`src/rtl/fetch_ctrl_pkg.sv`:
```
// Shared types and default widths for the fetch control unit.
package fetch_ctrl_pkg;

   localparam int AW_DEF    = 8;
   localparam int CNT_W_DEF = 16;

   typedef enum logic [1:0] {IDLE, BOOT, RUN, HALTED} state_t;

   typedef enum logic [1:0] {BR_ALWAYS, BR_Z, BR_NZ, BR_C} br_type_t;

endpackage

```
`src/rtl/fetch_ctrl_if.sv`:
```
// Control-to-fetch bus: the controller (master) drives start/branch/halt, the fetch unit returns its PC.
interface fetch_ctrl_if
   import fetch_ctrl_pkg::*;
#(
   parameter int AW = AW_DEF
);

   logic          start;
   logic [AW-1:0] start_addr;
   logic          branch;
   logic [AW-1:0] target;
   logic          taken;
   logic          halt;
   logic [AW-1:0] pc;

   modport master (
      output start, start_addr, branch, target, taken, halt,
      input  pc
   );

   modport slave (
      input  start, start_addr, branch, target, taken, halt,
      output pc
   );

endinterface

```
`src/rtl/fetch_ctrl_unit_branch_cond_eval.sv`:
```
// Combinational branch condition: decides whether a branch of the given type fires under the ALU flags.
module branch_cond_eval
   import fetch_ctrl_pkg::*;
(
   input  br_type_t br_type,
   input  logic     flag_z,
   input  logic     flag_c,
   output logic     cond
);

   always_comb begin
      cond = 1'b0;
      case (br_type)
         BR_ALWAYS: cond = 1'b1;
         BR_Z:      cond = flag_z;
         BR_NZ:     cond = ~flag_z;
         BR_C:      cond = flag_c;
         default:   cond = 1'b0;
      endcase
   end

endmodule

```
`src/rtl/fetch_ctrl_unit.sv`:
```
// Fetch control unit: boot sequencing, branch resolution, halt and squash generation.
// Optional taken-branch statistics counter enabled by defining BR_STATS_EN.
module fetch_ctrl_unit
   import fetch_ctrl_pkg::*;
#(
   parameter int AW    = AW_DEF,
   parameter int CNT_W = CNT_W_DEF
)(
   input  logic              f_clk,
   input  logic              f_rst_n,
   input  logic              go,
   input  logic [AW-1:0]     boot_addr,
   input  logic              br_valid,
   input  logic [1:0]        br_type,
   input  logic [AW-1:0]     br_offset,
   input  logic              flag_z,
   input  logic              flag_c,
   input  logic              halt_instr,
   fetch_ctrl_if.master      fbus,
   output logic              squash,
   output logic [CNT_W-1:0]  taken_cnt
);

   state_t        state_q, state_d;
   logic [AW-1:0] start_addr_q, start_addr_d;
   logic          squash_q, squash_d;
   logic          cond;
   logic          in_run;
   logic          taken_w;

   branch_cond_eval u_cond (
      .br_type (br_type_t'(br_type)),
      .flag_z  (flag_z),
      .flag_c  (flag_c),
      .cond    (cond)
   );

   assign in_run  = (state_q == RUN);
   assign taken_w = in_run & br_valid & cond & ~halt_instr;

   always_comb begin
      state_d      = state_q;
      start_addr_d = start_addr_q;
      squash_d     = taken_w;
      case (state_q)
         IDLE, HALTED: begin
            if (go) begin
               state_d      = BOOT;
               start_addr_d = boot_addr;
            end
         end
         BOOT:    state_d = RUN;
         RUN:     if (halt_instr) state_d = HALTED;
         default: state_d = IDLE;
      endcase
   end

   always_ff @(posedge f_clk) begin
      if (!f_rst_n) begin
         state_q      <= IDLE;
         start_addr_q <= '0;
         squash_q     <= 1'b0;
      end else begin
         state_q      <= state_d;
         start_addr_q <= start_addr_d;
         squash_q     <= squash_d;
      end
   end

   // Branch outputs are only meaningful while running; forced quiet elsewhere.
   assign fbus.start      = (state_q == BOOT);
   assign fbus.start_addr = start_addr_q;
   assign fbus.branch     = in_run & br_valid;
   assign fbus.target     = in_run ? (fbus.pc + br_offset) : '0;
   assign fbus.taken      = taken_w;
   assign fbus.halt       = (state_q == HALTED);
   assign squash          = squash_q;

`ifdef BR_STATS_EN
   logic [CNT_W-1:0] taken_cnt_q, taken_cnt_d;

   always_comb begin
      taken_cnt_d = taken_cnt_q;
      if ((state_q != BOOT) && (state_d == BOOT))
         taken_cnt_d = '0;
      else if (taken_w && (taken_cnt_q != {CNT_W{1'b1}}))
         taken_cnt_d = taken_cnt_q + {{(CNT_W-1){1'b0}}, 1'b1};
   end

   always_ff @(posedge f_clk) begin
      if (!f_rst_n) taken_cnt_q <= '0;
      else          taken_cnt_q <= taken_cnt_d;
   end

   assign taken_cnt = taken_cnt_q;
`else
   assign taken_cnt = '0;
`endif

endmodule

```
`src/flat_wrapper.sv`:
```
// flat-port wrapper written by rule: the top's interface ports become plain ports
module fetch_ctrl_unit_flat import fetch_ctrl_pkg::*;
#(
   parameter int AW    = AW_DEF,
   parameter int CNT_W = CNT_W_DEF
)
  (f_clk, f_rst_n, go, boot_addr, br_valid, br_type, br_offset, flag_z, flag_c, halt_instr, squash, taken_cnt, fbus_start, fbus_start_addr, fbus_branch, fbus_target, fbus_taken, fbus_halt, fbus_pc);
  fetch_ctrl_if #(.AW(AW)) fbus_i ();
  input  logic f_clk;
  input  logic f_rst_n;
  input  logic go;
  input  logic [AW-1:0] boot_addr;
  input  logic br_valid;
  input  logic [1:0] br_type;
  input  logic [AW-1:0] br_offset;
  input  logic flag_z;
  input  logic flag_c;
  input  logic halt_instr;
  output logic squash;
  output logic [CNT_W-1:0] taken_cnt;
  output wire logic [$bits(fbus_i.start)-1:0] fbus_start;
  output wire logic [$bits(fbus_i.start_addr)-1:0] fbus_start_addr;
  output wire logic [$bits(fbus_i.branch)-1:0] fbus_branch;
  output wire logic [$bits(fbus_i.target)-1:0] fbus_target;
  output wire logic [$bits(fbus_i.taken)-1:0] fbus_taken;
  output wire logic [$bits(fbus_i.halt)-1:0] fbus_halt;
  input wire logic [$bits(fbus_i.pc)-1:0] fbus_pc;
  assign fbus_start = fbus_i.start;
  assign fbus_start_addr = fbus_i.start_addr;
  assign fbus_branch = fbus_i.branch;
  assign fbus_target = fbus_i.target;
  assign fbus_taken = fbus_i.taken;
  assign fbus_halt = fbus_i.halt;
  assign fbus_i.pc = fbus_pc;
  fetch_ctrl_unit #(.AW(AW), .CNT_W(CNT_W)) u_core (.f_clk(f_clk), .f_rst_n(f_rst_n), .go(go), .boot_addr(boot_addr), .br_valid(br_valid), .br_type(br_type), .br_offset(br_offset), .flag_z(flag_z), .flag_c(flag_c), .halt_instr(halt_instr), .fbus(fbus_i), .squash(squash), .taken_cnt(taken_cnt));
endmodule
```
`config.mk`:
```
export PLATFORM = ihp-sg13g2
export DESIGN_NAME = fetch_ctrl_unit_flat
export DESIGN_NICKNAME = d
export VERILOG_FILES = /design/src/rtl/fetch_ctrl_pkg.sv /design/src/rtl/fetch_ctrl_if.sv /design/src/rtl/fetch_ctrl_unit_branch_cond_eval.sv /design/src/rtl/fetch_ctrl_unit.sv /design/src/flat_wrapper.sv
export SDC_FILE = /design/constraint.sdc
export NUM_CORES = 1
export LEC_CHECK = 0
export BUFFER_PORTS_ARGS = -buffer_cell sg13g2_buf_2
export CAP_MARGIN = 0
export CORE_MARGIN = 18
export CORE_UTILIZATION = 30
export DETAILED_ROUTE_END_ITERATION = 6
export GPL_TIMING_DRIVEN = 0
export SLEW_MARGIN = 15
export SYNTH_ARGS = -nofsm -noshare
export SYNTH_HDL_FRONTEND = slang
export SYNTH_HIERARCHICAL = 1
export SYNTH_SLANG_ARGS = --single-unit
```
`constraint.sdc`:
```
create_clock -name f_clk -period 1.15 [get_ports f_clk]
set_input_delay 0.115 -clock f_clk [delete_from_list [all_inputs] [get_ports f_clk]]
set_output_delay 0.115 -clock f_clk [all_outputs]
set_load 0.05 [all_outputs]
```
`ihp-sg13g2_excerpts/config.mk`:
```
# From ihp-sg13g2/config.mk (excerpt)
# The design's config.mk overrides what is set with ?=.
export DONT_USE_CELLS += \
sg13g2_lgcp_1 \
sg13g2_sighold \
sg13g2_slgcp_1 \
sg13g2_dfrbp_2
export IO_PLACER_V ?= Metal2
export IO_PLACER_H ?= Metal3
export CORE_MARGIN ?= 17.5
export PLACE_DENSITY ?= 0.65
export MIN_ROUTING_LAYER    ?= Metal2
export MAX_ROUTING_LAYER    ?= Metal5
```
`ihp-sg13g2_excerpts/tech.lef`:
```
# From ihp-sg13g2/lef/sg13g2_tech.lef (excerpt)
LAYER Metal2
  TYPE ROUTING ;
  DIRECTION VERTICAL ;
  PITCH 0.48 ;
  WIDTH 0.20 ;
END Metal2
LAYER Metal3
  TYPE ROUTING ;
  DIRECTION HORIZONTAL ;
  PITCH 0.42 ;
  WIDTH 0.20 ;
END Metal3
LAYER Metal4
  TYPE ROUTING ;
  DIRECTION VERTICAL ;
  PITCH 0.48 ;
  WIDTH 0.20 ;
END Metal4
LAYER Metal5
  TYPE ROUTING ;
  DIRECTION HORIZONTAL ;
  PITCH 0.42 ;
  WIDTH 0.20 ;
END Metal5
# From ihp-sg13g2/lef/sg13g2_stdcell.lef (excerpt)
SITE CoreSite
  CLASS CORE ;
  SIZE 0.48 BY 3.78 ;
END CoreSite
```
`ihp-sg13g2_excerpts/setRC.tcl`:
```
# From ihp-sg13g2/setRC.tcl (excerpt)
# kohm/um and pF/um, for estimates until the routed wires are extracted.
set_layer_rc -layer Metal2 -resistance 2.53519E-03 -capacitance 1.69121E-04
set_layer_rc -layer Metal3 -resistance 1.54329E-03 -capacitance 1.82832E-04
set_layer_rc -layer Metal4 -resistance 6.31424E-04 -capacitance 1.66454E-04
set_layer_rc -layer Metal5 -resistance 6.84051E-04 -capacitance 8.57431E-05
set_wire_rc -signal -resistance 2.07259E-03 -capacitance 1.73072E-04
set_wire_rc -clock -resistance 2.48603E-03 -capacitance 1.44812E-04
```
`ihp-sg13g2_excerpts/cells.lib`:
```
/* An excerpt, not the whole library; the values are those that the flow read. It holds, for a
   selection of cell families, the type with the most instances after synthesis of run 1. Some cells
   of the worst setup path after layout of run 1 are included. Some of that path's arcs have their
   delay table, in full. Where several tables fit an arc's edges, the slowest sets its delay; tables
   that set no delay on this path are left out. The other tables are samples, cut to their first
   index points. Other cells, attributes and tables are omitted. */
/* ihp-sg13g2/lib/sg13g2_stdcell_typ_1p20V_25C.lib */
library (sg13g2_stdcell_typ_1p20V_25C) {
  delay_model : table_lookup;
  capacitive_load_unit (1,pf);
  leakage_power_unit : "1pW";
  time_unit : "1ns";
  voltage_unit : "1V";
  nom_temperature : 25;
  nom_voltage : 1.2;
  operating_conditions (sg13g2_stdcell_typ_1p20V_25C) {
    process : 1;
    temperature : 25;
    voltage : 1.2;
  }
  lu_table_template (TIMING_DELAY_7x7ds1) {
    variable_1 : input_net_transition;
    variable_2 : total_output_net_capacitance;
  }
  power_lut_template (passive_POWER_7x1ds1) {
    variable_1 : input_transition_time;
  }
  cell (sg13g2_a22oi_1) {
    area : 10.8486;
    pin (Y) {
      direction : "output";
      function : "!((A1*A2)+(B1*B2))";
      timing () {
        related_pin : "B2";
        timing_sense : negative_unate;
        timing_type : combinational;
        when : "(A1 * !A2)";
        cell_rise (TIMING_DELAY_7x7ds1) {
          index_1 ("0.0186, 0.0966, 0.174, 0.3294, 0.6408, 1.263, 2.5074");
          index_2 ("0.001, 0.0234, 0.039, 0.0648, 0.108, 0.18, 0.3");
          values ( \
            "0.0488768, 0.181292, 0.271338, 0.41983, 0.66821, 1.08206, 1.77091", \
            "0.0767183, 0.216653, 0.307048, 0.455959, 0.704842, 1.11851, 1.80894", \
            "0.0944001, 0.250369, 0.341671, 0.49049, 0.739276, 1.15394, 1.84245", \
            "0.118289, 0.310258, 0.410019, 0.563008, 0.81227, 1.22599, 1.91567", \
            "0.150558, 0.4019, 0.523683, 0.69707, 0.958837, 1.37604, 2.06512", \
            "0.191179, 0.527392, 0.684325, 0.902302, 1.20882, 1.66016, 2.35871", \
            "0.240286, 0.68933, 0.902984, 1.18863, 1.58235, 2.12844, 2.91052" \
          );
        }
      }
    }
    pin (A1) {
      direction : "input";
      capacitance : 0.00310361;
    }
    pin (A2) {
      direction : "input";
      capacitance : 0.00309569;
    }
    pin (B1) {
      direction : "input";
      capacitance : 0.00303787;
    }
    pin (B2) {
      direction : "input";
      capacitance : 0.00301539;
    }
  }
  cell (sg13g2_buf_1) {
    area : 7.2576;
    cell_leakage_power : 110.317;
    pin (X) {
      direction : "output";
      function : "A";
    }
    pin (A) {
      direction : "input";
      capacitance : 0.00226339;
    }
  }
  cell (sg13g2_buf_16) {
    area : 45.36;
    pin (X) {
      direction : "output";
      function : "A";
      timing () {
        related_pin : "A";
        timing_sense : positive_unate;
        timing_type : combinational;
        cell_fall (TIMING_DELAY_7x7ds1) {
          index_1 ("0.0186, 0.0966, 0.174, 0.3294, 0.6408, 1.263, 2.5074");
          index_2 ("0.001, 0.3744, 0.624, 1.0368, 1.728, 2.88, 4.8");
          values ( \
            "0.0631229, 0.12956, 0.165312, 0.223308, 0.320019, 0.480939, 0.749005", \
            "0.100157, 0.167888, 0.203552, 0.261638, 0.358405, 0.519348, 0.78702", \
            "0.124746, 0.194519, 0.230303, 0.288416, 0.385101, 0.546034, 0.813954", \
            "0.160312, 0.234926, 0.270804, 0.328902, 0.425571, 0.586231, 0.854067", \
            "0.208986, 0.292811, 0.329244, 0.386726, 0.482565, 0.643289, 0.910704", \
            "0.26891, 0.367907, 0.406347, 0.464199, 0.560185, 0.719694, 0.985989", \
            "0.346639, 0.465055, 0.50836, 0.569306, 0.66554, 0.826143, 1.0922" \
          );
        }
      }
    }
    pin (A) {
      direction : "input";
      capacitance : 0.0170499;
    }
  }
  cell (sg13g2_dfrbpq_1) {
    area : 48.9888;
    cell_leakage_power : 510.516;
    pin (Q) {
      direction : "output";
      function : "IQ";
    }
    pin (CLK) {
      direction : "input";
      capacitance : 0.00276968;
      internal_power () {
        rise_power (passive_POWER_7x1ds1) {
          index_1 ("0.0186, 0.0966");
          values ( \
            "0.0110468, 0.0106605" \
          );
        }
      }
    }
    pin (D) {
      direction : "input";
      capacitance : 0.00141962;
    }
    pin (RESET_B) {
      direction : "input";
      capacitance : 0.00508666;
    }
    ff (IQ,IQN) {
      clear : "RESET_B'";
      clocked_on : "CLK";
      next_state : "D";
    }
  }
  cell (sg13g2_nor2_1) {
    area : 7.2576;
    cell_leakage_power : 82.9235;
    pin (Y) {
      direction : "output";
      function : "!(A+B)";
    }
    pin (A) {
      direction : "input";
      capacitance : 0.00304068;
    }
    pin (B) {
      direction : "input";
      capacitance : 0.00291906;
    }
  }
  cell (sg13g2_o21ai_1) {
    area : 9.072;
    pin (Y) {
      direction : "output";
      function : "!((A1+A2)*B1)";
      timing () {
        related_pin : "B1";
        timing_sense : negative_unate;
        timing_type : combinational;
        when : "(!A1 * A2)";
        cell_fall (TIMING_DELAY_7x7ds1) {
          index_1 ("0.0186, 0.0966, 0.174, 0.3294, 0.6408, 1.263, 2.5074");
          index_2 ("0.001, 0.0234, 0.039, 0.0648, 0.108, 0.18, 0.3");
          values ( \
            "0.0305325, 0.125421, 0.189685, 0.295857, 0.473533, 0.769475, 1.2627", \
            "0.0513187, 0.164905, 0.230136, 0.336448, 0.514298, 0.81075, 1.30396", \
            "0.0623565, 0.198658, 0.268314, 0.376429, 0.554242, 0.850408, 1.34397", \
            "0.0764785, 0.250706, 0.332275, 0.450627, 0.633447, 0.929889, 1.42266", \
            "0.0946925, 0.325776, 0.429484, 0.57201, 0.778373, 1.08925, 1.58432", \
            "0.116567, 0.429012, 0.565673, 0.750947, 1.00547, 1.36629, 1.89842", \
            "0.139551, 0.558188, 0.747135, 0.995308, 1.33004, 1.78661, 2.42144" \
          );
        }
      }
    }
    pin (A1) {
      direction : "input";
      capacitance : 0.00337155;
    }
    pin (A2) {
      direction : "input";
      capacitance : 0.0033406;
    }
    pin (B1) {
      direction : "input";
      capacitance : 0.00320963;
    }
  }
}
```
Use of the excerpt's cells after synthesis of run 1
Instances and area: buf_1 (number 17, area 123.4 µm²); nor2_1 (number 13, area 94.3 µm²); dfrbpq_1 (number 11, area 538.9 µm²); o21ai_1 (number 11, area 99.8 µm²); a22oi_1 (number 4, area 43.4 µm²); other types (24) (number 80, area 889.1 µm²); total (number 136, area 1788.8 µm²).

Cell delays on the worst setup path of the routed design of run 1
With extracted wires. A load is pins plus wire; the timer also models wire resistance, so a delay can differ from the table's value at that load.

Path kind: in2out. Arrival at the input port: 0.1150 ns.

Arc by arc: buf_16 (pins A -> X, edge in and out fall -> fall, input wire delay 0.0002 ns, slew at the input 0.0005 ns, fanout 5, output load 0.0222 pF, arc delay 0.0582 ns, arrival at the output 0.1735 ns); o21ai_1 (pins A1 -> Y, edge in and out fall -> rise, input wire delay 0.0002 ns, slew at the input 0.0195 ns, fanout 3, output load 0.0132 pF, arc delay 0.1525 ns, arrival at the output 0.3262 ns); buf_1 (pins A -> X, edge in and out rise -> rise, input wire delay 0.0001 ns, slew at the input 0.1592 ns, fanout 1, output load 0.0045 pF, arc delay 0.1101 ns, arrival at the output 0.4363 ns); o21ai_1 (pins A1 -> Y, edge in and out rise -> fall, input wire delay 0.0000 ns, slew at the input 0.0331 ns, fanout 2, output load 0.0075 pF, arc delay 0.0793 ns, arrival at the output 0.5157 ns); a22oi_1 (pins B2 -> Y, edge in and out fall -> rise, input wire delay 0.0000 ns, slew at the input 0.0624 ns, fanout 1, output load 0.0042 pF, arc delay 0.0838 ns, arrival at the output 0.5995 ns); o21ai_1 (pins B1 -> Y, edge in and out rise -> fall, input wire delay 0.0000 ns, slew at the input 0.0763 ns, fanout 1, output load 0.0095 pF, arc delay 0.0872 ns, arrival at the output 0.6867 ns); mux2_1 (pins S -> X, edge in and out fall -> rise, input wire delay 0.0001 ns, slew at the input 0.0807 ns, fanout 1, output load 0.0110 pF, arc delay 0.1731 ns, arrival at the output 0.8599 ns); buf_8 (pins A -> X, edge in and out rise -> rise, input wire delay 0.0002 ns, slew at the input 0.0606 ns, fanout 1, output load 0.0547 pF, arc delay 0.0969 ns, arrival at the output 0.9570 ns).

Data arrival time: 0.9580 ns. Data required time: 1.0350 ns. Path slack: 0.0770 ns.

==> impl_metrics.toml, run 1 <==
[route]
wl_per_cell_microns = 19.4
routed-via-count = 1047
drc = 0
wl_microns = 4450
wl_metal3_microns = 2050
drt_iter0_markers = 31
top_layer_used = "Metal4"
metal2_length_microns = 2340
dr.pass1.iters = 4
detail-route-antenna-nets = 0
routed_via_density = 4.55
dr_wl_metal4_microns = 55

[cells_and_area]
nets = 264
fill_cells = 375
diodes = 0
drive_above_1_share_pct = 29.6
layout_common_cells = "45 x buf_2, 27 x buf_1, 16 x tielo, 13 x nor2_1"
area_growth_pct = 56.7
final_common_cell = "buf_2"

[synth]
syn_avg_cell_area_sq_um = 13.2
synthCells = 136
synthesis.area_sq_um = 1790
synth-seq-cells = 11
ys_seq_area_share_pct = 30.1
synth_warnings = 5
synth_cell_types = 29
ys.flop_type = "dfrbpq_1"

[timing]
slew_viol_final = 0
finalClockSkew_ns = 0.00128
period_minus_slack_ns = 1.07
drv_fanout = 0
slew-limit-headroom_pct = 93.7
fin_crit_sh_pct = 93.3
tightest_slew_ns = 0.159
max_freq_ghz = 0.932
setup_ws_ns = 0.0770
hold_viol_final = 0
rsz0062_at_grt = "yes"
setup_viol = 0

[critical_path]
path_class = "primary input to output pin"
r2r-end = "u_core/fbus.start_addr[0]$_SDFFE_PN0P_"
rrSetupSlack_ns = 0.12
worstPathRequired_ns = 1.03
timing.rr.start = "u_core/state_q[1]$_SDFFE_PN0P_"
worst_setup_path_end_kind = "output pin"
critPathLaunchType = "primary input"
worstPathArrival_ns = 0.96
crit_fanout = 5
r2r_cells = 7

[place]
pre_cts_ws_ns = -0.00440
port_buffers = 53
dp_hpwl_microns = 3610
gp_congestion = 0.505

[cts]
clock_latency_ns = 0.17
htreeDepth = 1
clkTransAtPathRegs_ns = 0.04
cts-root-buf = "buf_4"
clock_sinks = 11
clk_path_buf_depth = 2
cts_made_buffers = 3
cts_tree = "done"
ctsHoldBuffers = 0

[die]
well_tap_count = 0
dieArea_sq_um = 12800
num_rows = 20
placeableCoreArea_sq_um = 5810
die_h_microns = 113
start_util_pct = 30.8
io_pins = 70
die_w_microns = 113

[pwr]
peakVddDrop_mv = 2.58
leakagePower_nw = 204
total_power_mw = 1.20
p_per_area_nw_per_um2 = 429

[job]
cap_viol_max_count = 0

[grt]
grtUsageTotal_pct = 4.60
gr-total-overflow = 0
grt_start_max_net_pins = 9
grt_pass1_wl_microns = 6680
grt_pass1_vias = 1157
antenna_found_initial = 0

[hold_path]
hold_path.class = "primary input to register"
worstHoldEndpoint = "u_core/state_q[1]$_SDFFE_PN0P_"
min_from = "go"
worstHoldPathCells = 2

[status]
run_status = "complete, no violations"
==> layer usage <==
metal,GRT usage (%),up-vias
Metal5,0,-
Metal4,0,0
Metal3,7.91,4
Metal2,10.8,437
Metal1,-,606
==> cell usage after synthesis (2+ instances only) <==
| library cell | count | area share [%] |
|---|---|---|
| nor3_1 | 2 | 1.0 |
| and3_1 | 2 | 1.4 |
| xnor2_1 | 7 | 5.7 |
| a21oi_1 | 7 | 3.5 |
| dfrbpq_1 | 11 | 30 |
| xor2_1 | 4 | 3.2 |
| and2_1 | 11 | 5.6 |
| a22oi_1 | 4 | 2.4 |
| nor2_1 | 13 | 5.3 |
| nand2_1 | 5 | 2.0 |
| or2_1 | 2 | 1.0 |
| o21ai_1 | 11 | 5.6 |
| inv_1 | 6 | 1.8 |
| nand3_1 | 5 | 2.5 |
| mux2_1 | 11 | 11 |
| nand2b_1 | 4 | 2.0 |
| buf_1 | 17 | 6.9 |
| nor2b_1 | 3 | 1.5 |
==> where the power goes <==
part           switching [mW]  total, mW  internal [mW]
clock                  0.0846      0.183         0.0986
sequential            0.00956      0.562          0.553
combinational           0.256      0.457          0.200
==> worst max-delay path by stage <==
stage	startpoint	endpoint	slack, ns	depth (start not counted)
2_1_floorplan	fbus_pc[0]	fbus_target[4]	0.01	5
3_3_place_gp	br_offset[4]	fbus_target[7]	-0.0008	7
3_5_place_dp	u_core/state_q[1]$_SDFFE_PN0P_	fbus_target[6]	-0.004	6
4_1_cts	fbus_pc[4]	fbus_target[7]	0.001	7
5_1_grt	br_offset[1]	fbus_target[7]	-0.01	7
6_report	br_offset[4]	fbus_target[7]	0.08	8
==> cell families (layout without fill, tap and decap cells) <==
logic type / Yosys count / in the layout / share of synthesized area [%]
AO/OA/AOI/OAI: 22 / 22 / 11.6
XOR/XNOR: 11 / 11 / 8.93
buffers and inverters: 25 / 94 / 10.0
flip-flops: 11 / 11 / 30.1
multiplexers: 11 / 11 / 11.2
other: 2 / 27 / 0.811
AND/OR/NAND/NOR: 54 / 54 / 27.4
==> state kept, by name, indices dropped and copies added, names as in the netlist <==
register	cells
u_core/state_q	2
u_core/squash	1
u_core/fbus.start_addr	8
==> layout make-up <==
class | instances | area, sq um | area share, %
buffer | 19 | 147 | 5.24
timing repair buffer | 65 | 766 | 27.3
clock inverter | 1 | 5.44 | 0.194
inverter | 6 | 32.7 | 1.17
multi-input combinational | 98 | 1070 | 38.2
tie | 27 | 196 | 6.99
clock buffer | 3 | 43.5 | 1.55
sequential | 11 | 543 | 19.4
==> per-stage QoR <==
step	util [%]	hold WS, ns	instance area, sq um	TNS [ns]	instances
finish	48.3	0.0929	2800	0	230
global route	48.3	0.0958	2800	-0.0125	230
CTS	43.9	0.0908	2550	0	221
detailed placement	42.7	0.273	2480	-0.00448	216
global placement	42.5	0.273	2470	-0.000839	214
floorplan	-	0.186	1980	0	161
==> what timing repair did <==
action                     in CTS  in global routing
pin swaps                       2                  8
setup buffers                   1                  9
setup endpoints to repair       7                  4
gates resized for setup         4                 22
==> critical path: stages <==
cell and delay, ns:
buf_16 0.06, o21ai_1 0.15, buf_1 0.11, o21ai_1 0.08
a22oi_1 0.08, o21ai_1 0.09, mux2_1 0.17, buf_8 0.10
No activity file was read; power rests on OpenSTA's default activity.
==> run 2, diff against run 1 <==
--- a/config.mk
+++ b/config.mk
@@ -7,9 +7,9 @@
 export LEC_CHECK = 0
 export BUFFER_PORTS_ARGS = -buffer_cell sg13g2_buf_2
 export CAP_MARGIN = 0
-export CORE_MARGIN = 18
 export CORE_UTILIZATION = 30
 export DETAILED_ROUTE_END_ITERATION = 6
+export GPL_ROUTABILITY_DRIVEN = 1
 export GPL_TIMING_DRIVEN = 0
 export SLEW_MARGIN = 15
 export SYNTH_ARGS = -nofsm -noshare
==> run 2 against run 1 <==
Compared with the run above: setup slack lost 0.0079 ns; register-to-register slack lost 0.03 ns; clock skew grew 0.0012 ns; largest power group unchanged.
==> impl_metrics.toml, run 2 (synthesis gave the netlist of run 1 again) <==
[status]
run_status = "complete, no violations"

[cells_and_area]
diodes = 0
layout_common_cells = "45 x buf_2, 25 x buf_1, 16 x tielo, 13 x nor2_1"
stdcell_area_sq_um = 2700
final_common_cell = "buf_2"
fill_cells = 375
area_growth_pct = 50.9
drive_above_1_share_pct = 29.8
nets = 262
largest_reg_flops = 8
instances_no_fill = 228

[die]
die_w_microns = 112
die_h_microns = 112
placeableCoreArea_sq_um = 5810
io_pins = 70
well_tap_count = 0
dieArea_sq_um = 12600
start_util_pct = 30.8
num_rows = 20

[critical_path]
crit_fanout = 8
path_class = "register to output pin"
cp_cell_sequence = "nand2b_1, buf_4, buf_4, nor2_1, mux2_1, buf_8"
cpPeakStageDelay_ns = 0.21
worstPathRequired_ns = 1.03
worstPathArrival_ns = 0.97
path_buf_inv = 3
critPathLaunchType = "register"
crit_family = "buffers and inverters"
cpMostUsedCell = "buf_4"
slowest_stage = "dfrbpq_2"
worst_setup_path_end_kind = "output pin"

[pwr]
leakagePower_nw = 208
intPower_uw = 836
peakVddDrop_mv = 4.85
seq_power_share_pct = 47.3
p_clk_share_pct = 15.6
total_power_mw = 1.19
p_per_area_nw_per_um2 = 440
power.net_switching_uw = 353
combPwrFrac_pct = 37.1
netSwitchingFraction_pct = 29.7

[route]
dr.pass1.iters = 4
detail-route-antenna-nets = 0
routed-via-count = 1035
drt_iter0_markers = 32
drc = 0
wl_per_cell_microns = 19.2
wl_microns = 4370
routed_via_density = 4.54

[cts]
ctsHoldBuffers = 0
clock_sinks = 11
cts_made_buffers = 3
htreeDepth = 1
cts_tree = "done"
clk_path_buf_depth = 2
clkTransAtPathRegs_ns = 0.05
cts-root-buf = "buf_4"
clock_latency_ns = 0.17

[grt]
grt_pass1_wl_microns = 6640
grt_start_max_net_pins = 9
gr-total-overflow = 0
antenna_found_initial = 0
grt_pass1_vias = 1108
grtUsageTotal_pct = 4.64

[timing]
setup_viol = 0
finalClockSkew_ns = 0.00251
hold_viol_final = 0
period_minus_slack_ns = 1.08
fin_crit_sh_pct = 94.0
max_freq_ghz = 0.925
slew-limit-headroom_pct = 92.3
slew_viol_final = 0
drv_fanout = 0
tightest_slew_ns = 0.194

[place]
port_buffers = 53
placed_cell_area_sq_um = 2480
gp_congestion = 0.510
dp_hpwl_microns = 3660
dp.cells = 216

[hold_path]
hold_path.class = "primary input to register"

[job]
cap_viol_max_count = 0
run 2: power by group through the flow:
stage | Combinational, mW | Sequential [mW] | Clock (mW)
2_1_floorplan | 0.258 | 0.602 | 0
3_3_place_gp | 0.401 | 0.569 | 0
3_5_place_dp | 0.405 | 0.569 | 0
4_1_cts | 0.415 | 0.564 | 0.189
5_1_grt | 0.478 | 0.563 | 0.209
6_report | 0.441 | 0.562 | 0.185
run 2: layer usage:
metal / global-route usage, % / wire, microns / vias to the layer above
Metal2: 10.8 / 2310 / 426
Metal4: 0 / 20 / 0
Metal5: 0 / 0 / -
Metal3: 8.04 / 2040 / 6
Metal1: - / - / 603
run 2: timing repair:
action                     4_1_cts  5_1_grt
pin swaps                        0        8
setup endpoints to repair        7        4
setup buffers                    1        7
gates resized for setup          6       14
run 2: through the flow:
step,hold slack (ns),util (%),setup TNS (ns),setup slack [ns]
global placement,0.273,42.5,0,0.00255
global route,0.0948,46.5,-0.0172,-0.0149
finish,0.0929,46.5,0,0.0691
CTS,0.0907,44.1,0,0.00394
floorplan,0.186,-,0,0.0112
detailed placement,0.273,42.7,-0.0121,-0.0121
run 2: worst register-to-register path: cells and delay by family (launching register included):
| kind | cells | stage delay [ns] |
|---|---|---|
| simple gates | 3 | 0.26 |
| flops | 1 | 0.21 |
| mux | 1 | 0.15 |
| buf+inv | 3 | 0.31 |
run 2: worst paths after layout:
path / startpoint / end / slack [ns] / cells past startpoint
min reg2reg: u_core/state_q[1]$_SDFFE_PN0P_ / u_core/state_q[0]$_SDFFE_PN0P_ / 0.38 / 2
min: go / u_core/state_q[1]$_SDFFE_PN0P_ / 0.09 / 2
max: u_core/state_q[0]$_SDFFE_PN0P_ / fbus_target[6] / 0.07 / 6
max reg2reg: u_core/state_q[0]$_SDFFE_PN0P_ / u_core/fbus.start_addr[0]$_SDFFE_PN0P_ / 0.09 / 7
run 2: area by class of cell:
cell class	count	area [sq um]	area share [%]
Multi-Input combinational cell	98	1070	39.7
Timing Repair Buffer	63	662	24.5
Sequential cell	11	543	20.1
Tie cell	27	196	7.26
Buffer	19	147	5.44
Clock buffer	3	43.5	1.61
Inverter	6	32.7	1.21
Clock inverter	1	5.44	0.202
==> run 3, diff against run 2 <==
==> constraint.sdc (replaced) <==
create_clock -name f_clk -period 1.3 [get_ports f_clk]
set_input_delay 0.13 -clock f_clk [delete_from_list [all_inputs] [get_ports f_clk]]
set_output_delay 0.13 -clock f_clk [all_outputs]
set_load 0.05 [all_outputs]
==> run 3 against run 2 <==
Compared with the run above: setup slack better by 0.057 ns; power down 15%; non-clock buffer count down 7; first-iteration DRC count up 19%; clock-buffer cell count unchanged; worst hold slack better by 0.014 ns; largest cell class unchanged.
==> impl_metrics.toml, run 3 (synthesis gave the netlist of run 1 again) <==
[cts]
htreeDepth = 1
clock_latency_ns = 0.17
cts_made_buffers = 3
clkTransAtPathRegs_ns = 0.04
clk_path_buf_depth = 2
cts_tree = "done"
clock_sinks = 11
ctsHoldBuffers = 0
cts-root-buf = "buf_4"

[status]
run_status = "complete, no violations"

[timing]
drv_fanout = 0
finalClockSkew_ns = 0.00221
hold_viol_final = 0
period_minus_slack_ns = 1.17
tightest_slew_ns = 0.190
max_freq_ghz = 0.852
rsz0062_at_grt = "no"
slew_viol_final = 0
tns_ns = 0
slew-limit-headroom_pct = 92.4
setup_viol = 0
fin_crit_sh_pct = 90.3
whs_ns = 0.107

[pwr]
p_per_area_nw_per_um2 = 401
peakVddDrop_mv = 3.61
leakagePower_nw = 212

[route]
dr_wl_metal4_microns = 1
dr.pass1.iters = 4
metal2_length_microns = 2340
routed-via-count = 986
wl_per_cell_microns = 18.7
drt_iter0_markers = 38
wl_microns = 4140
routed_via_density = 4.46
wl_metal3_microns = 1800
detail-route-antenna-nets = 0
drc = 0

[critical_path]
cp_cell_sequence = "nand2b_1, buf_4, buf_2, nor2_1, mux2_1, buf_2"
crit_cells = 6
critPathLaunchType = "register"
worstPathArrival_ns = 1.04
r2r_cells = 6
crit_fanout = 8
cpMostUsedCell = "buf_2"
crit_family = "buffers and inverters"
worst_setup_path_end_kind = "output pin"
path_buf_inv = 3
path_class = "register to output pin"
worstPathRequired_ns = 1.17
cpPeakStageDelay_ns = 0.24
slowest_stage = "dfrbpq_1"

[hold_path]
worstHoldPathCells = 2
hold_path.class = "primary input to register"

[die]
well_tap_count = 0
placeableCoreArea_sq_um = 5810
start_util_pct = 30.8
die_h_microns = 112
die_w_microns = 112
num_rows = 20
io_pins = 70
dieArea_sq_um = 12600

[place]
gp_congestion = 0.507
port_buffers = 53
dp_hpwl_microns = 3540
dp.cells = 216

[cells_and_area]
instances_no_fill = 221
nets = 255
diodes = 0
layout_common_cells = "55 x buf_2, 19 x buf_1, 16 x tielo, 13 x nor2_1"
drive_above_1_share_pct = 29.0
area_growth_pct = 41.7
utilization_pct = 43.7
final_common_cell = "buf_2"
largest_reg_flops = 8
fill_cells = 390

[grt]
grt_pass1_wl_microns = 6340
grtUsageTotal_pct = 4.48
antenna_found_initial = 0
gr-total-overflow = 0
grt_pass1_vias = 1081
grt_start_max_net_pins = 9

[job]
cap_viol_max_count = 0
run 3: cell count changes in the layout (fill, tap and decap cells not counted), sizes merged:
cell	before	now
buf	85	78
run 3: metal layers:
metal   vias up  GRT usage (%)  share of wire [%]
Metal5        -              0                  0
Metal3        2           7.14                 44
Metal1      590              -                  -
Metal4        0              0              0.024
Metal2      394           11.3                 56
run 3: cell type report:
| class | instances | area [sq um] | share of cell area (%) |
|---|---|---|---|
| multi-input combinational | 98 | 1070 | 42.1 |
| inverter | 6 | 32.7 | 1.29 |
| buffer | 19 | 147 | 5.80 |
| tie | 27 | 196 | 7.73 |
| sequential | 11 | 539 | 21.3 |
| clock buffer | 3 | 43.5 | 1.72 |
| timing repair buffer | 56 | 504 | 19.9 |
| clock inverter | 1 | 5.44 | 0.215 |
run 3: worst register-to-register path, delay by kind of cell, from the launching register on:
family	cells	stage delay [ns]
flip-flops	1	0.23
buffers and inverters	2	0.27
multiplexers	1	0.16
AND/OR/NAND/NOR	3	0.29
run 3: metrics by stage:
step / cell area (sq um) / total power, mW / worst slack, ns
2_1_floorplan: 1980 / 0.759 / 0.0577
3_3_place_gp: 2460 / 0.857 / 0.123
3_5_place_dp: 2480 / 0.860 / 0.138
4_1_cts: 2530 / 1.02 / 0.0478
5_1_grt: 2530 / 1.07 / 0.0283
6_report: 2530 / 1.02 / 0.126
run 3: repair_timing:
action	4_1_cts	5_1_grt
pin swaps	0	0
gates resized for setup	0	1
endpoints found under the setup margin	2	2
setup buffers	1	0
run 3: power breakdown:
| part | total [mW] | switching [mW] | internal [mW] |
|---|---|---|---|
| Sequential | 0.498 | 0.00991 | 0.488 |
| Combinational | 0.360 | 0.220 | 0.140 |
| Clock | 0.158 | 0.0705 | 0.0871 |
| Total | 1.02 | 0.301 | 0.715 |
run 3: final timing paths:
check	start	slack (ns)	end
setup reg to reg	u_core/state_q[0]$_SDFFE_PN0P_	0.23	u_core/fbus.start_addr[6]$_SDFFE_PN0P_
hold / removal	go	0.11	u_core/state_q[1]$_SDFFE_PN0P_
hold reg to reg	u_core/state_q[0]$_SDFFE_PN0P_	0.37	u_core/state_q[1]$_SDFFE_PN0P_
setup / recovery	u_core/state_q[1]$_SDFFE_PN0P_	0.13	fbus_target[7]
